### src/rtl/uart_tx_pkg.sv
// Shared definitions for the UART transmit path: frame-sequencer state
// encoding and line-mux select codes.
package uart_tx_pkg;

    typedef enum logic [2:0] {
        IDLE   = 3'd0,
        START  = 3'd1,
        DATA   = 3'd2,
        PARITY = 3'd3,
        STOP   = 3'd4
    } tx_state_e;

    localparam logic [1:0] MUX_IDLE  = 2'd0;
    localparam logic [1:0] MUX_START = 2'd1;
    localparam logic [1:0] MUX_DATA  = 2'd2;
    localparam logic [1:0] MUX_PAR   = 2'd3;

endpackage

### src/rtl/uart_tx_controller_parity_calc.sv
// Combinational parity generator: even parity when par_typ=0, odd when 1.
// Kept standalone so the receiver can reuse it for checking.
module parity_calc #(
    parameter int DATA_WIDTH = 8
) (
    input  logic [DATA_WIDTH-1:0] data_in,
    input  logic                  par_typ,
    output logic                  parity_bit
);

    // Seeding the XOR chain with par_typ turns even parity into odd parity.
    logic [DATA_WIDTH:0] chain;

    assign chain[0] = par_typ;

    genvar gi;
    generate
        for (gi = 0; gi < DATA_WIDTH; gi++) begin : g_xor
            assign chain[gi+1] = chain[gi] ^ data_in[gi];
        end
    endgenerate

    assign parity_bit = chain[DATA_WIDTH];

endmodule

### src/rtl/uart_tx_controller.sv
// UART transmit frame sequencer: one-entry holding register with valid/ready
// intake, then start / data / parity / stop sequencing at one bit per baud clock.
module uart_tx_controller
    import uart_tx_pkg::*;
#(
    parameter int DATA_WIDTH = 8,
    parameter int STOP_BITS  = 1,
    parameter int TIMEOUT    = DATA_WIDTH + 2
) (
    input  logic                  TxCtrl_CLK,
    input  logic                  TxCtrl_RST_ASYN,
    input  logic [DATA_WIDTH-1:0] TxCtrl_DataIn,
    input  logic                  TxCtrl_DataValid,
    output logic                  TxCtrl_DataReady,
    input  logic                  TxCtrl_ParEn,
    input  logic                  TxCtrl_ParTyp,
    output logic [DATA_WIDTH-1:0] TxCtrl_SerData,
    output logic                  TxCtrl_SerLoad,
    output logic                  TxCtrl_SerEn,
    input  logic                  TxCtrl_SerDone,
    output logic [1:0]            TxCtrl_MuxSel,
    output logic                  TxCtrl_ParityBit,
    output logic                  TxCtrl_Busy,
    output logic                  TxCtrl_FrameErr
);

    // One counter serves both the DATA timeout and the STOP-bit count.
    localparam int CNT_W = $clog2(TIMEOUT + 1);
    localparam logic [CNT_W-1:0] CNT_ONE   = CNT_W'(1);
    localparam logic [CNT_W-1:0] TO_LAST   = CNT_W'(TIMEOUT - 1);
    localparam logic [CNT_W-1:0] STOP_LAST = CNT_W'(STOP_BITS - 1);

    tx_state_e             state_q, state_d;
    logic [CNT_W-1:0]      cnt_q, cnt_d;
    logic                  hold_full_q, hold_full_d;
    logic [DATA_WIDTH-1:0] hold_data_q, hold_data_d;
    logic                  hold_paren_q, hold_paren_d;
    logic                  hold_par_q, hold_par_d;
    logic                  frame_paren_q, frame_paren_d;
    logic                  frame_par_q, frame_par_d;
    logic                  ready_q, ready_d;
    logic                  par_calc;
    logic                  accept;
    logic                  frame_err;

    parity_calc #(
        .DATA_WIDTH (DATA_WIDTH)
    ) u_parity (
        .data_in    (TxCtrl_DataIn),
        .par_typ    (TxCtrl_ParTyp),
        .parity_bit (par_calc)
    );

    assign accept = TxCtrl_DataValid && ready_q;

    always_comb begin
        state_d       = state_q;
        cnt_d         = cnt_q;
        hold_full_d   = hold_full_q;
        hold_data_d   = hold_data_q;
        hold_paren_d  = hold_paren_q;
        hold_par_d    = hold_par_q;
        frame_paren_d = frame_paren_q;
        frame_par_d   = frame_par_q;
        frame_err     = 1'b0;

        case (state_q)
            IDLE: begin
                if (hold_full_q) begin
                    state_d = START;
                end
            end
            START: begin
                hold_full_d   = 1'b0;
                frame_paren_d = hold_paren_q;
                frame_par_d   = hold_par_q;
                cnt_d         = '0;
                state_d       = DATA;
            end
            DATA: begin
                // Done takes priority over a coincident timeout.
                if (TxCtrl_SerDone) begin
                    cnt_d   = '0;
                    state_d = frame_paren_q ? PARITY : STOP;
                end else if (cnt_q == TO_LAST) begin
                    frame_err = 1'b1;
                    cnt_d     = '0;
                    state_d   = STOP;
                end else begin
                    cnt_d = cnt_q + CNT_ONE;
                end
            end
            PARITY: begin
                cnt_d   = '0;
                state_d = STOP;
            end
            STOP: begin
                if (cnt_q == STOP_LAST) begin
                    cnt_d   = '0;
                    state_d = hold_full_q ? START : IDLE;
                end else begin
                    cnt_d = cnt_q + CNT_ONE;
                end
            end
            default: begin
                cnt_d   = '0;
                state_d = IDLE;
            end
        endcase

        if (accept) begin
            hold_full_d  = 1'b1;
            hold_data_d  = TxCtrl_DataIn;
            hold_paren_d = TxCtrl_ParEn;
            hold_par_d   = par_calc;
        end

        ready_d = !hold_full_d;
    end

    always_ff @(posedge TxCtrl_CLK or negedge TxCtrl_RST_ASYN) begin
        if (!TxCtrl_RST_ASYN) begin
            state_q       <= IDLE;
            cnt_q         <= '0;
            hold_full_q   <= 1'b0;
            hold_data_q   <= '0;
            hold_paren_q  <= 1'b0;
            hold_par_q    <= 1'b0;
            frame_paren_q <= 1'b0;
            frame_par_q   <= 1'b0;
            ready_q       <= 1'b1;
        end else begin
            state_q       <= state_d;
            cnt_q         <= cnt_d;
            hold_full_q   <= hold_full_d;
            hold_data_q   <= hold_data_d;
            hold_paren_q  <= hold_paren_d;
            hold_par_q    <= hold_par_d;
            frame_paren_q <= frame_paren_d;
            frame_par_q   <= frame_par_d;
            ready_q       <= ready_d;
        end
    end

    always_comb begin
        TxCtrl_MuxSel  = MUX_IDLE;
        TxCtrl_SerLoad = 1'b0;
        TxCtrl_SerEn   = 1'b0;
        TxCtrl_SerData = '0;
        TxCtrl_Busy    = (state_q != IDLE);
        case (state_q)
            START: begin
                TxCtrl_MuxSel  = MUX_START;
                TxCtrl_SerLoad = 1'b1;
                TxCtrl_SerData = hold_data_q;
            end
            DATA: begin
                TxCtrl_MuxSel = MUX_DATA;
                TxCtrl_SerEn  = 1'b1;
            end
            PARITY: TxCtrl_MuxSel = MUX_PAR;
            default: TxCtrl_MuxSel = MUX_IDLE;
        endcase
    end

    assign TxCtrl_DataReady = ready_q;
    assign TxCtrl_ParityBit = frame_par_q;
    assign TxCtrl_FrameErr  = frame_err;

endmodule

### config.mk
export PLATFORM = asap7
export DESIGN_NAME = uart_tx_controller
export DESIGN_NICKNAME = d
export VERILOG_FILES = /design/src/rtl/uart_tx_pkg.sv /design/src/rtl/uart_tx_controller_parity_calc.sv /design/src/rtl/uart_tx_controller.sv
export SDC_FILE = /design/constraint.sdc
export NUM_CORES = 1
export LEC_CHECK = 0
export BUFFER_PORTS_ARGS = -buffer_cell BUFx2_ASAP7_75t_R
export CAP_MARGIN = 5
export CORE_MARGIN = 1
export CORE_UTILIZATION = 50
export CORNER = WC
export DETAILED_ROUTE_END_ITERATION = 16
export PLACE_DENSITY = 0.79
export SYNTH_ARGS = -nofsm -noshare
export SYNTH_HDL_FRONTEND = slang
export SYNTH_SLANG_ARGS = --single-unit
### constraint.sdc
# times in ps, capacitances in fF
create_clock -name TxCtrl_CLK -period 460 [get_ports TxCtrl_CLK]
set_clock_uncertainty 20 [all_clocks]
set_input_delay 46 -clock TxCtrl_CLK [delete_from_list [all_inputs] [get_ports TxCtrl_CLK]]
set_output_delay 46 -clock TxCtrl_CLK [all_outputs]
set_load 1 [all_outputs]
==> results.md, run 1 <==
- Status: finished, final reports clean
- Hpwl dp: ~220 um
- DRT Wirelength: a little under 300 um
- Layout Cells excl Fill: 223
- Clock sink count: 21
- Placed cells: between 200 and 250
- Worst EP required: just under 400 ps
- Slew @ Worst Pin: ~140 ps
- Synthesized area: between 15 and 20 um^2
- Fin nets: between 150 and 200
- Sequential area share after synthesis: 0.476
- Final Instance Area: ~22 um^2
- Register area: roughly 8.0 um^2
- Htree depth: 1
- First drt pass iteration count: 2
- Skew-Pair Late Insertion Delay: around 70 ps
- First-pass GRT wire length: 498 um
- Fill count: 174
- Crit-path max FO: 3
- Critical path launch point type: flip-flop
- Vias per cell: between 5 and 6
- Seq cells post-synth: 21
- M4 Use GR: 0.0273
- Slew Viols, Final: 0
- Routability Congestion: 0.499
- GR Layer Usage M2: 0.123
- Grt M3 use: 0.142
- Die Span X: 7.78 um
- Largest delay share family, worst path: simple AND/OR/NAND/NOR gates
- Clock transition at the registers of the reported paths: roughly 54 ps
- Antenna diode count: 0
- Critical Path, Cell by Cell: INVx2 > AND3x1 > AND2x2 > AND5x1 > BUFx2
- Vias in the first global route: 1217
- Share of cells above drive strength 1: 0.442
- Post-synth cell types: 23
- DIE AREA: 60.5 um^2
- IO Pins: 30
- Global route overflow: 0
- Syn Area/Cell: between 0.1 and 0.15 um^2
- Gr busiest metal: M3
- CTS root buf: BUFx2
- Final core utilization: 0.684
- Worst stage delay on the critical path: 110 ps
- Period Utilization, post-route: 0.971
- Core area: 32.5 um^2
- Slowest cell on the critical path: DFFASRHQNx1
- Layout overhead on the synthesized area: 32.8%
- CTS max path bufs: 2
- Area of the multi-input gates: approximately 7.6 um^2
- Routed via count: between 1000 and 1500
- Peak supply drop: ~5.2 mV
- Fin. Hold Viols: 0
- Synth warn: 1
- WL per Instance: 1.33 um
- Die height: between 7 and 8 um
- Slew HR: 0.577
- Kind of end point of the critical path: output port
- Max Freq: between 2000 and 2500 MHz
- Post-DRT Antenna Nets: 0
- TritonCTS clock tree: done
- Initial Utilization: 0.515
- Number of port buffers: 29
- Initial drt markers: 3
- DRC violations left: 0
- Period minus WS final: between 400 and 500 ps
- Leakage Power: roughly 220 nW
- Power density of the placed cells: between 9000 and 10000 mW/mm^2
- Crit path buffers/inverters: 2
- Gr usage total: 0.0640
- Max-cap violations: 0
- Syn Inst Count: between 100 and 150
- Critical path data arrival time: ~380 ps
- Placed cell area: 20.4 um^2
- Setup violations, final: 0
- CTS buffer count: 3
- Hold Crit Class: input port to flip-flop
- CP Class: flip-flop to output port
- Largest net degree at the start of global routing: 21
- Row count: 21
[cell families after synthesis]
group | count (synthesis) | synth area share
simple gates | 41 | 0.223
compound gates | 24 | 0.142
flops | 21 | 0.476
buf+inv | 19 | 0.0672
xor+xnor | 9 | 0.0890
other cells | 1 | 0.00262
[per-stage QoR]
step                setup TNS (ps)  total power, mW  hold WS, ps  setup WS (ps)
floorplan                        0            0.160        -16.8           94.0
global placement                 0            0.178         56.5           72.2
detailed placement               0            0.180         56.9           62.7
CTS                              0            0.208         3.44           1.01
global route                 -1.39            0.217         1.40          -1.39
finish                           0            0.209         3.77           13.6
[layout make-up]
class / count / area share
sequential: 21 / 0.359
tap: 42 / 0.0552
tie: 21 / 0.0414
timing repair buffer: 47 / 0.154
clock buffer: 4 / 0.0191
inverter: 14 / 0.0289
multi-input combinational: 74 / 0.342
[repair_timing]
action | 4_1_cts | 5_1_grt
hold buffers | 16 | 0
pin swaps | 0 | 0
hold endpoints to repair | 30 | 0
setup buffers | 0 | 2
endpoints found under the setup margin | 9 | 2
resized for setup | 1 | 1
[state kept, by name (all words and copies together), names as in the netlist]
register,cells
TxCtrl_DataReady,1
frame_paren_q,1
hold_par_q,1
hold_full_q,1
hold_data_q,8
hold_paren_q,1
cnt_q,4
state_q,3
TxCtrl_ParityBit,1
[cell usage in the layout (no fill, tap or decap), drive strengths merged]
cell,instances
AND5,1
BUF,51
OA211,3
OAI21,2
XOR2,2
AND2,5
NAND2,9
OR3,5
OA21,9
AO21,10
AND4,1
XNOR2,7
TIEHI,21
INV,14
NOR2,16
DFFASRHQN,21
AND3,3
OR2,1
[tightest hold or removal path: cells and delay by family]
family	cells	cell delay, ps
AOI/OAI and AO/OA	1	30
buffers and inverters	2	49
[layer usage]
| layer | share of wire | wire (um) |
|---|---|---|
| M4 | 0.098 | 29 |
| M7 | 0 | 0 |
| M3 | 0.52 | 153 |
| M2 | 0.34 | 101 |
| M6 | 0 | 0 |
| M5 | 0.041 | 12 |
[synth_stat cells, drive strengths merged]
cell       number  area [um^2]
XNOR2           7         1.17
OR3             5        0.437
OA21            9        0.919
DFFASRHQN      21         7.96
XOR2            2        0.321
AND5            1        0.117
NOR2           16         1.40
AND3            3        0.277
AND4            1        0.117
NAND2           9        0.787
OAI21           2        0.233
AND2            5        0.496
OR2             1       0.0875
AO21           10        0.875
BUF             5        0.496
TIEHI           1       0.0437
INV            14        0.627
OA211           3        0.350
[where the power goes]
part / switching [mW] / internal, mW / total (mW)
Sequential: 0.0153 / 0.0665 / 0.0818
Clock: 0.0129 / 0.0124 / 0.0253
Combinational: 0.0474 / 0.0546 / 0.102
Total: 0.0756 / 0.134 / 0.209
[path summary, 6_finish.rpt]
kind	from	cells after the start	end	slack (ps)
min reg2reg	hold_paren_q	2	frame_paren_q	87
min	TxCtrl_ParEn	3	hold_paren_q	4
max reg2reg	state_q[2]	6	cnt_q[3]	66
max	state_q[1]	5	TxCtrl_FrameErr	14
max in group asynchronous	TxCtrl_RST_ASYN	5	hold_par_q	320
min in group asynchronous	TxCtrl_RST_ASYN	5	TxCtrl_DataReady	16
Power figures use the tool's default switching activity.
==> inputs of run 2 (changes only) <==
clock period = 522 ps   (was 460 ps; I/O delays follow)
==> run 2 against run 1 <==
  * Sequential share of layout area rose by 0.87 points
  * Clock power fell by 32%
  * Final cell count fell by 2.2%
  * Design area fell by 2.4%
  * Critical path depth fell by 1
==> results.md, run 2 (synthesized netlist as in run 1, its figures left out) <==
- TritonCTS clock tree: done
- Most frequent cells in the layout: BUFx2 (46), DFFASRHQNx1 (21), TIEHIx1 (21)
- Die height: 7.78 um
- Die Span X: 7.78 um
- Setup violations, final: 0
- Routability Congestion: between 0.4 and 0.5
- Max-cap violations: 0
- Critical path launch point type: flip-flop
- Final Instance Area: 21.7 um^2
- Global route overflow: 0
- Gr usage total: 0.0640
- Slew Viols, Final: 0
- Slowest cell on the critical path: DFFASRHQNx1
- Kind of end point of the critical path: output port
- Critical Path, Cell by Cell: INVx1 > OR3x1 > INVx2 > BUFx2
- Biggest registers after layout: hold_data_q: 8 flops, cnt_q: 4 flops, state_q: 3 flops
- Period Utilization, post-route: 0.929
- Placed cell area: about 20 um^2
- Most flops, register: hold_data_q
- Worst Setup EP: TxCtrl_SerLoad
- WL per Instance: roughly 1.4 um
- Crit path from: state_q[2]
- FF-to-FF End: TxCtrl_ParityBit
- Post-DRT Antenna Nets: 0
- DIE AREA: slightly above 60 um^2
- CTS root buf: BUFx2
- CTS max path bufs: 2
- Fin. Hold Viols: 0
- Placed cells: roughly 200
- Period minus WS final: roughly 490 ps
- Row count: 21
- Fin nets: 191
- Antenna diode count: 0
- Register area: roughly 8.0 um^2
- CTS buffer count: 3
- Largest net degree at the start of global routing: 21
- Crit-path max FO: 10
- Layout Cells excl Fill: 218
- Initial Utilization: 0.515
- Htree depth: 1
- Skew-Pair Late Insertion Delay: 69 ps
- First-pass GRT wire length: around 490 um
- Final core utilization: 0.668
- Area of the multi-input gates: about 7.6 um^2
- Crit path buffers/inverters: 3
- Number of flip-flops in the largest register: 8
- Slew HR: 0.489
- Vias in the first global route: around 1200
- Share of cells above drive strength 1: 0.415
- M4 routed WL: around 32 um
- Commonest non-fill, non-tap cell in the layout: BUFx2
- Cell depth of the worst flop-to-flop path: 5
- Status: finished, final reports clean
- IO Pins: 30
- Worst stage delay on the critical path: ~130 ps
- Clock sink count: 21
- Hold Crit Class: input port to asynchronous set/reset pin
- WP depth: 4
- Routed via count: ~1200
- Fill count: 170
- Layout overhead on the synthesized area: 29.7%
- Core area: about 32 um^2
- Post-CTS sizing: 0
- Setup TNS Final: 0 ps
- Slew @ Worst Pin: ~160 ps
- First drt pass iteration count: 2
- Leakage Power: ~210 nW
- Hpwl dp: approximately 220 um
- Internal reg-to-reg setup slack: ~120 ps
- Power density of the placed cells: just over 8000 mW/mm^2
- Worst EP required: 450 ps
- DRT Wirelength: 298 um
- DRC violations left: 0
- FF-to-FF Start: state_q[2]
- Initial drt markers: 6
- CP Class: flip-flop to output port
- Clock transition at the registers of the reported paths: between 50 and 60 ps
- Number of port buffers: 29
- Peak supply drop: 4.55 mV
- M3 wire len: 157 um
- Critical path data arrival time: about 410 ps
- Max Freq: roughly 2000 MHz
- Vias per cell: 5.49
- DRT M2 WL: around 100 um
- Largest delay share family, worst path: buffers and inverters
- RSZ-0062 raised after global routing: false
==> run 2: where the power goes <==
part	total, mW	internal (mW)	switching (mW)	leakage [nW]
Sequential	0.0726	0.0586	0.0140	48.2
Combinational	0.0865	0.0454	0.0410	156
Clock	0.0171	0.00609	0.0110	3.77
==> run 2: worst min path at each step <==
| stage | start | endpoint |
|---|---|---|
| final | TxCtrl_RST_ASYN | TxCtrl_DataReady |
| after global routing | TxCtrl_RST_ASYN | TxCtrl_DataReady |
| after CTS | TxCtrl_RST_ASYN | TxCtrl_DataReady |
| after detailed placement | TxCtrl_RST_ASYN | state_q[0] |
| after global placement | TxCtrl_RST_ASYN | state_q[0] |
| after floorplan | TxCtrl_RST_ASYN | TxCtrl_DataReady |
==> run 2: cell type report <==
cell class	instances	share of cell area
tap	42	0.0565
timing repair buffer	42	0.141
sequential	21	0.367
clock buffer	4	0.0135
tie	21	0.0424
inverter	14	0.0289
multi-input combinational	74	0.350
==> run 2: routing by layer <==
metal  GRT usage  vias up  part of all wire
M2         0.121      651              0.33
M4        0.0315       17              0.11
M5        0.0182        0             0.030
M3         0.142       69              0.53
M6             0        0                 0
M1             -      459                 -
M7             0        -                 0
==> run 2: per-stage QoR <==
step | power [mW] | hold WS, ps | worst slack [ps]
final | 0.176 | 3.62 | 36.9
after global routing | 0.183 | 1.71 | 19.1
after CTS | 0.176 | 3.30 | 37.6
after detailed placement | 0.159 | 61.9 | 123
after global placement | 0.157 | 62.1 | 131
after floorplan | 0.141 | -10.6 | 156
==> run 2: tightest hold or removal path: cells and delay by family <==
family / cells / cell delay, ps
buffers and inverters: 4 / 92
==> run 2: repair_timing <==
item,in CTS,in global routing
setup buffers,0,0
hold buffers,13,0
endpoints found under the setup margin,0,0
hold endpoints to repair,30,0
==> inputs of run 3 (changes only) <==
==> constraint.sdc (replaced) <==
# times in ps, capacitances in fF
create_clock -name TxCtrl_CLK -period 522 [get_ports TxCtrl_CLK]
set_clock_uncertainty 20 [all_clocks]
set_input_delay 26.1 -clock TxCtrl_CLK [delete_from_list [all_inputs] [get_ports TxCtrl_CLK]]
set_output_delay 26.1 -clock TxCtrl_CLK [all_outputs]
set_load 1 [all_outputs]
==> run 3 against run 2 <==
  * Critical path depth unchanged
  * Combinational power up 2.4%
  * First-iteration DRC count up 120%
==> results.md, run 3 (synthesized netlist as in run 1, its figures left out) <==
- Kind of end point of the critical path: output port
- Slew Viols, Final: 0
- M3 wire len: between 150 and 200 um
- Routability Congestion: 0.500
- Period Utilization, post-route: 0.882
- FF-to-FF End: TxCtrl_ParityBit
- NetSw: approximately 0.066 mW
- Post-CTS sizing: 0
- Hold_buf cts: 24
- Logic gate share of total power: 0.498
- Vias in the first global route: between 1000 and 1500
- Crit path from: state_q[2]
- Peak supply drop: 4.36 mV
- Setup TNS Final: 0 ps
- Leakage Power: about 220 nW
- First-pass GRT wire length: approximately 500 um
- WL per Instance: approximately 1.3 um
- Commonest non-fill, non-tap cell in the layout: BUFx2
- Clock transition at the registers of the reported paths: ~54 ps
- Die height: 7.78 um
- DRT Wirelength: slightly below 300 um
- Largest net degree at the start of global routing: 22
- CTS root buf: BUFx2
- Max-cap violations: 0
- Worst Setup EP: TxCtrl_SerLoad
- Internal reg-to-reg setup slack: around 120 ps
- Hpwl dp: 218 um
- CTS max path bufs: 2
- Crit-path max FO: 10
- Number of flip-flops in the largest register: 8
- Most frequent cells in the layout: BUFx2 (57), DFFASRHQNx1 (21), TIEHIx1 (21)
- CTS buffer count: 3
- Antenna diode count: 0
- Slew HR: 0.496
- Slew @ Worst Pin: 161 ps
- Critical Path, Cell by Cell: INVx1 > OR3x1 > INVx2 > BUFx2
- Placed cells: 201
- Fin nets: between 200 and 250
- IO Pins: 30
- Max Freq: 2170 MHz
- Worst EP required: 476 ps
- Die Span X: between 7 and 8 um
- Hold Crit Class: input port to flip-flop
- Post-DRT Antenna Nets: 0
- First drt pass iteration count: 2
- Worst stage delay on the critical path: between 100 and 150 ps
- Switching Fraction: 0.368
- M4 routed WL: ~31 um
- CP Class: flip-flop to output port
- Period minus WS final: 460 ps
- Slowest cell on the critical path: DFFASRHQNx1
- Layout Cells excl Fill: ~230
- Global route overflow: 0
- DRC violations left: 0
- Clock sink count: 21
- Layout overhead on the synthesized area: 34.5%
- Clock power frac: 0.096
- Most flops, register: hold_data_q
- Power density of the placed cells: around 7900 mW/mm^2
- Number of port buffers: 29
- DIE AREA: between 60 and 70 um^2
- Core area: ~32 um^2
- DRT M2 WL: 95 um
- Top layer in use: M5
- Biggest registers after layout: hold_data_q: 8 flops, cnt_q: 4 flops, state_q: 3 flops
- TritonCTS clock tree: done
- Critical path launch point type: flip-flop
- Setup violations, final: 0
- Initial drt markers: 13
- Row count: 21
- Vias per cell: approximately 5.3
- P_int: roughly 0.11 mW
- RSZ-0062 raised after global routing: false
- Htree depth: 1
- Critical path data arrival time: ~410 ps
- Setup Buffers After CTS: 0
- Cell depth of the worst flop-to-flop path: 5
- FF-to-FF Start: state_q[2]
- Skew-Pair Late Insertion Delay: 69 ps
- Share of cells above drive strength 1: 0.449
- Status: finished, final reports clean
- Gr usage total: 0.0644
- Initial Utilization: 0.515
- Fin. Hold Viols: 0
- Routed via count: between 1000 and 1500
- Sequential Power Share: 0.406
## run 3: cell count changes in the layout (fill, tap and decap cells not counted), sizes merged
cell,delta
BUF,+11
## run 3: power groups by stage
stage | registers (mW) | clock network, mW | logic, mW
6_report | 0.0724 | 0.0170 | 0.0886
5_1_grt | 0.0736 | 0.0184 | 0.0935
4_1_cts | 0.0724 | 0.0173 | 0.0890
3_5_place_dp | 0.0735 | 0 | 0.0845
3_3_place_gp | 0.0729 | 0 | 0.0839
2_1_floorplan | 0.0717 | 0 | 0.0691
## run 3: critical path, delay by kind of cell, from the launching register on
family                 cells  cell delay, ps
buffers and inverters      3             125
flip-flops                 1             127
AND/OR/NAND/NOR            1              90
## run 3: worst min-delay path by stage
stage                     startpoint                to  slack [ps]  cells past startpoint
floorplan            TxCtrl_RST_ASYN  TxCtrl_DataReady         -37                      0
global placement     TxCtrl_RST_ASYN          cnt_q[3]          36                      1
detailed placement   TxCtrl_RST_ASYN          cnt_q[3]          37                      1
CTS                 TxCtrl_DataValid    hold_data_q[0]           4                      3
global route        TxCtrl_DataValid    hold_data_q[4]           2                      3
finish              TxCtrl_DataValid    hold_data_q[2]           6                      3
## run 3: per-stage QoR
stage | power [mW] | utilization | area (um^2) | worst slack, ps | hold WS (ps)
3_5_place_dp | 0.158 | 0.629 | 20.4 | 120 | 37.0
4_1_cts | 0.179 | 0.692 | 22.5 | 58.7 | 4.21
5_1_grt | 0.186 | 0.692 | 22.5 | 40.0 | 2.12
2_1_floorplan | 0.141 | - | 17.6 | 156 | -36.7
6_report | 0.178 | 0.692 | 22.5 | 61.8 | 5.94
3_3_place_gp | 0.157 | 0.629 | 20.4 | 135 | 36.3
## run 3: layer usage
metal,GRT usage,vias to the layer above
M1,-,484
M2,0.128,634
M3,0.143,74
M4,0.0245,17
M5,0.0189,0
M6,0,0
M7,0,-
## run 3: area by class of cell
type | instances | area, um^2
fill | 180 | 9.99
sequential | 21 | 7.96
multi-input combinational | 74 | 7.58
timing repair buffer | 53 | 3.86
tap | 42 | 1.22
tie | 21 | 0.919
inverter | 14 | 0.627
clock buffer | 4 | 0.292
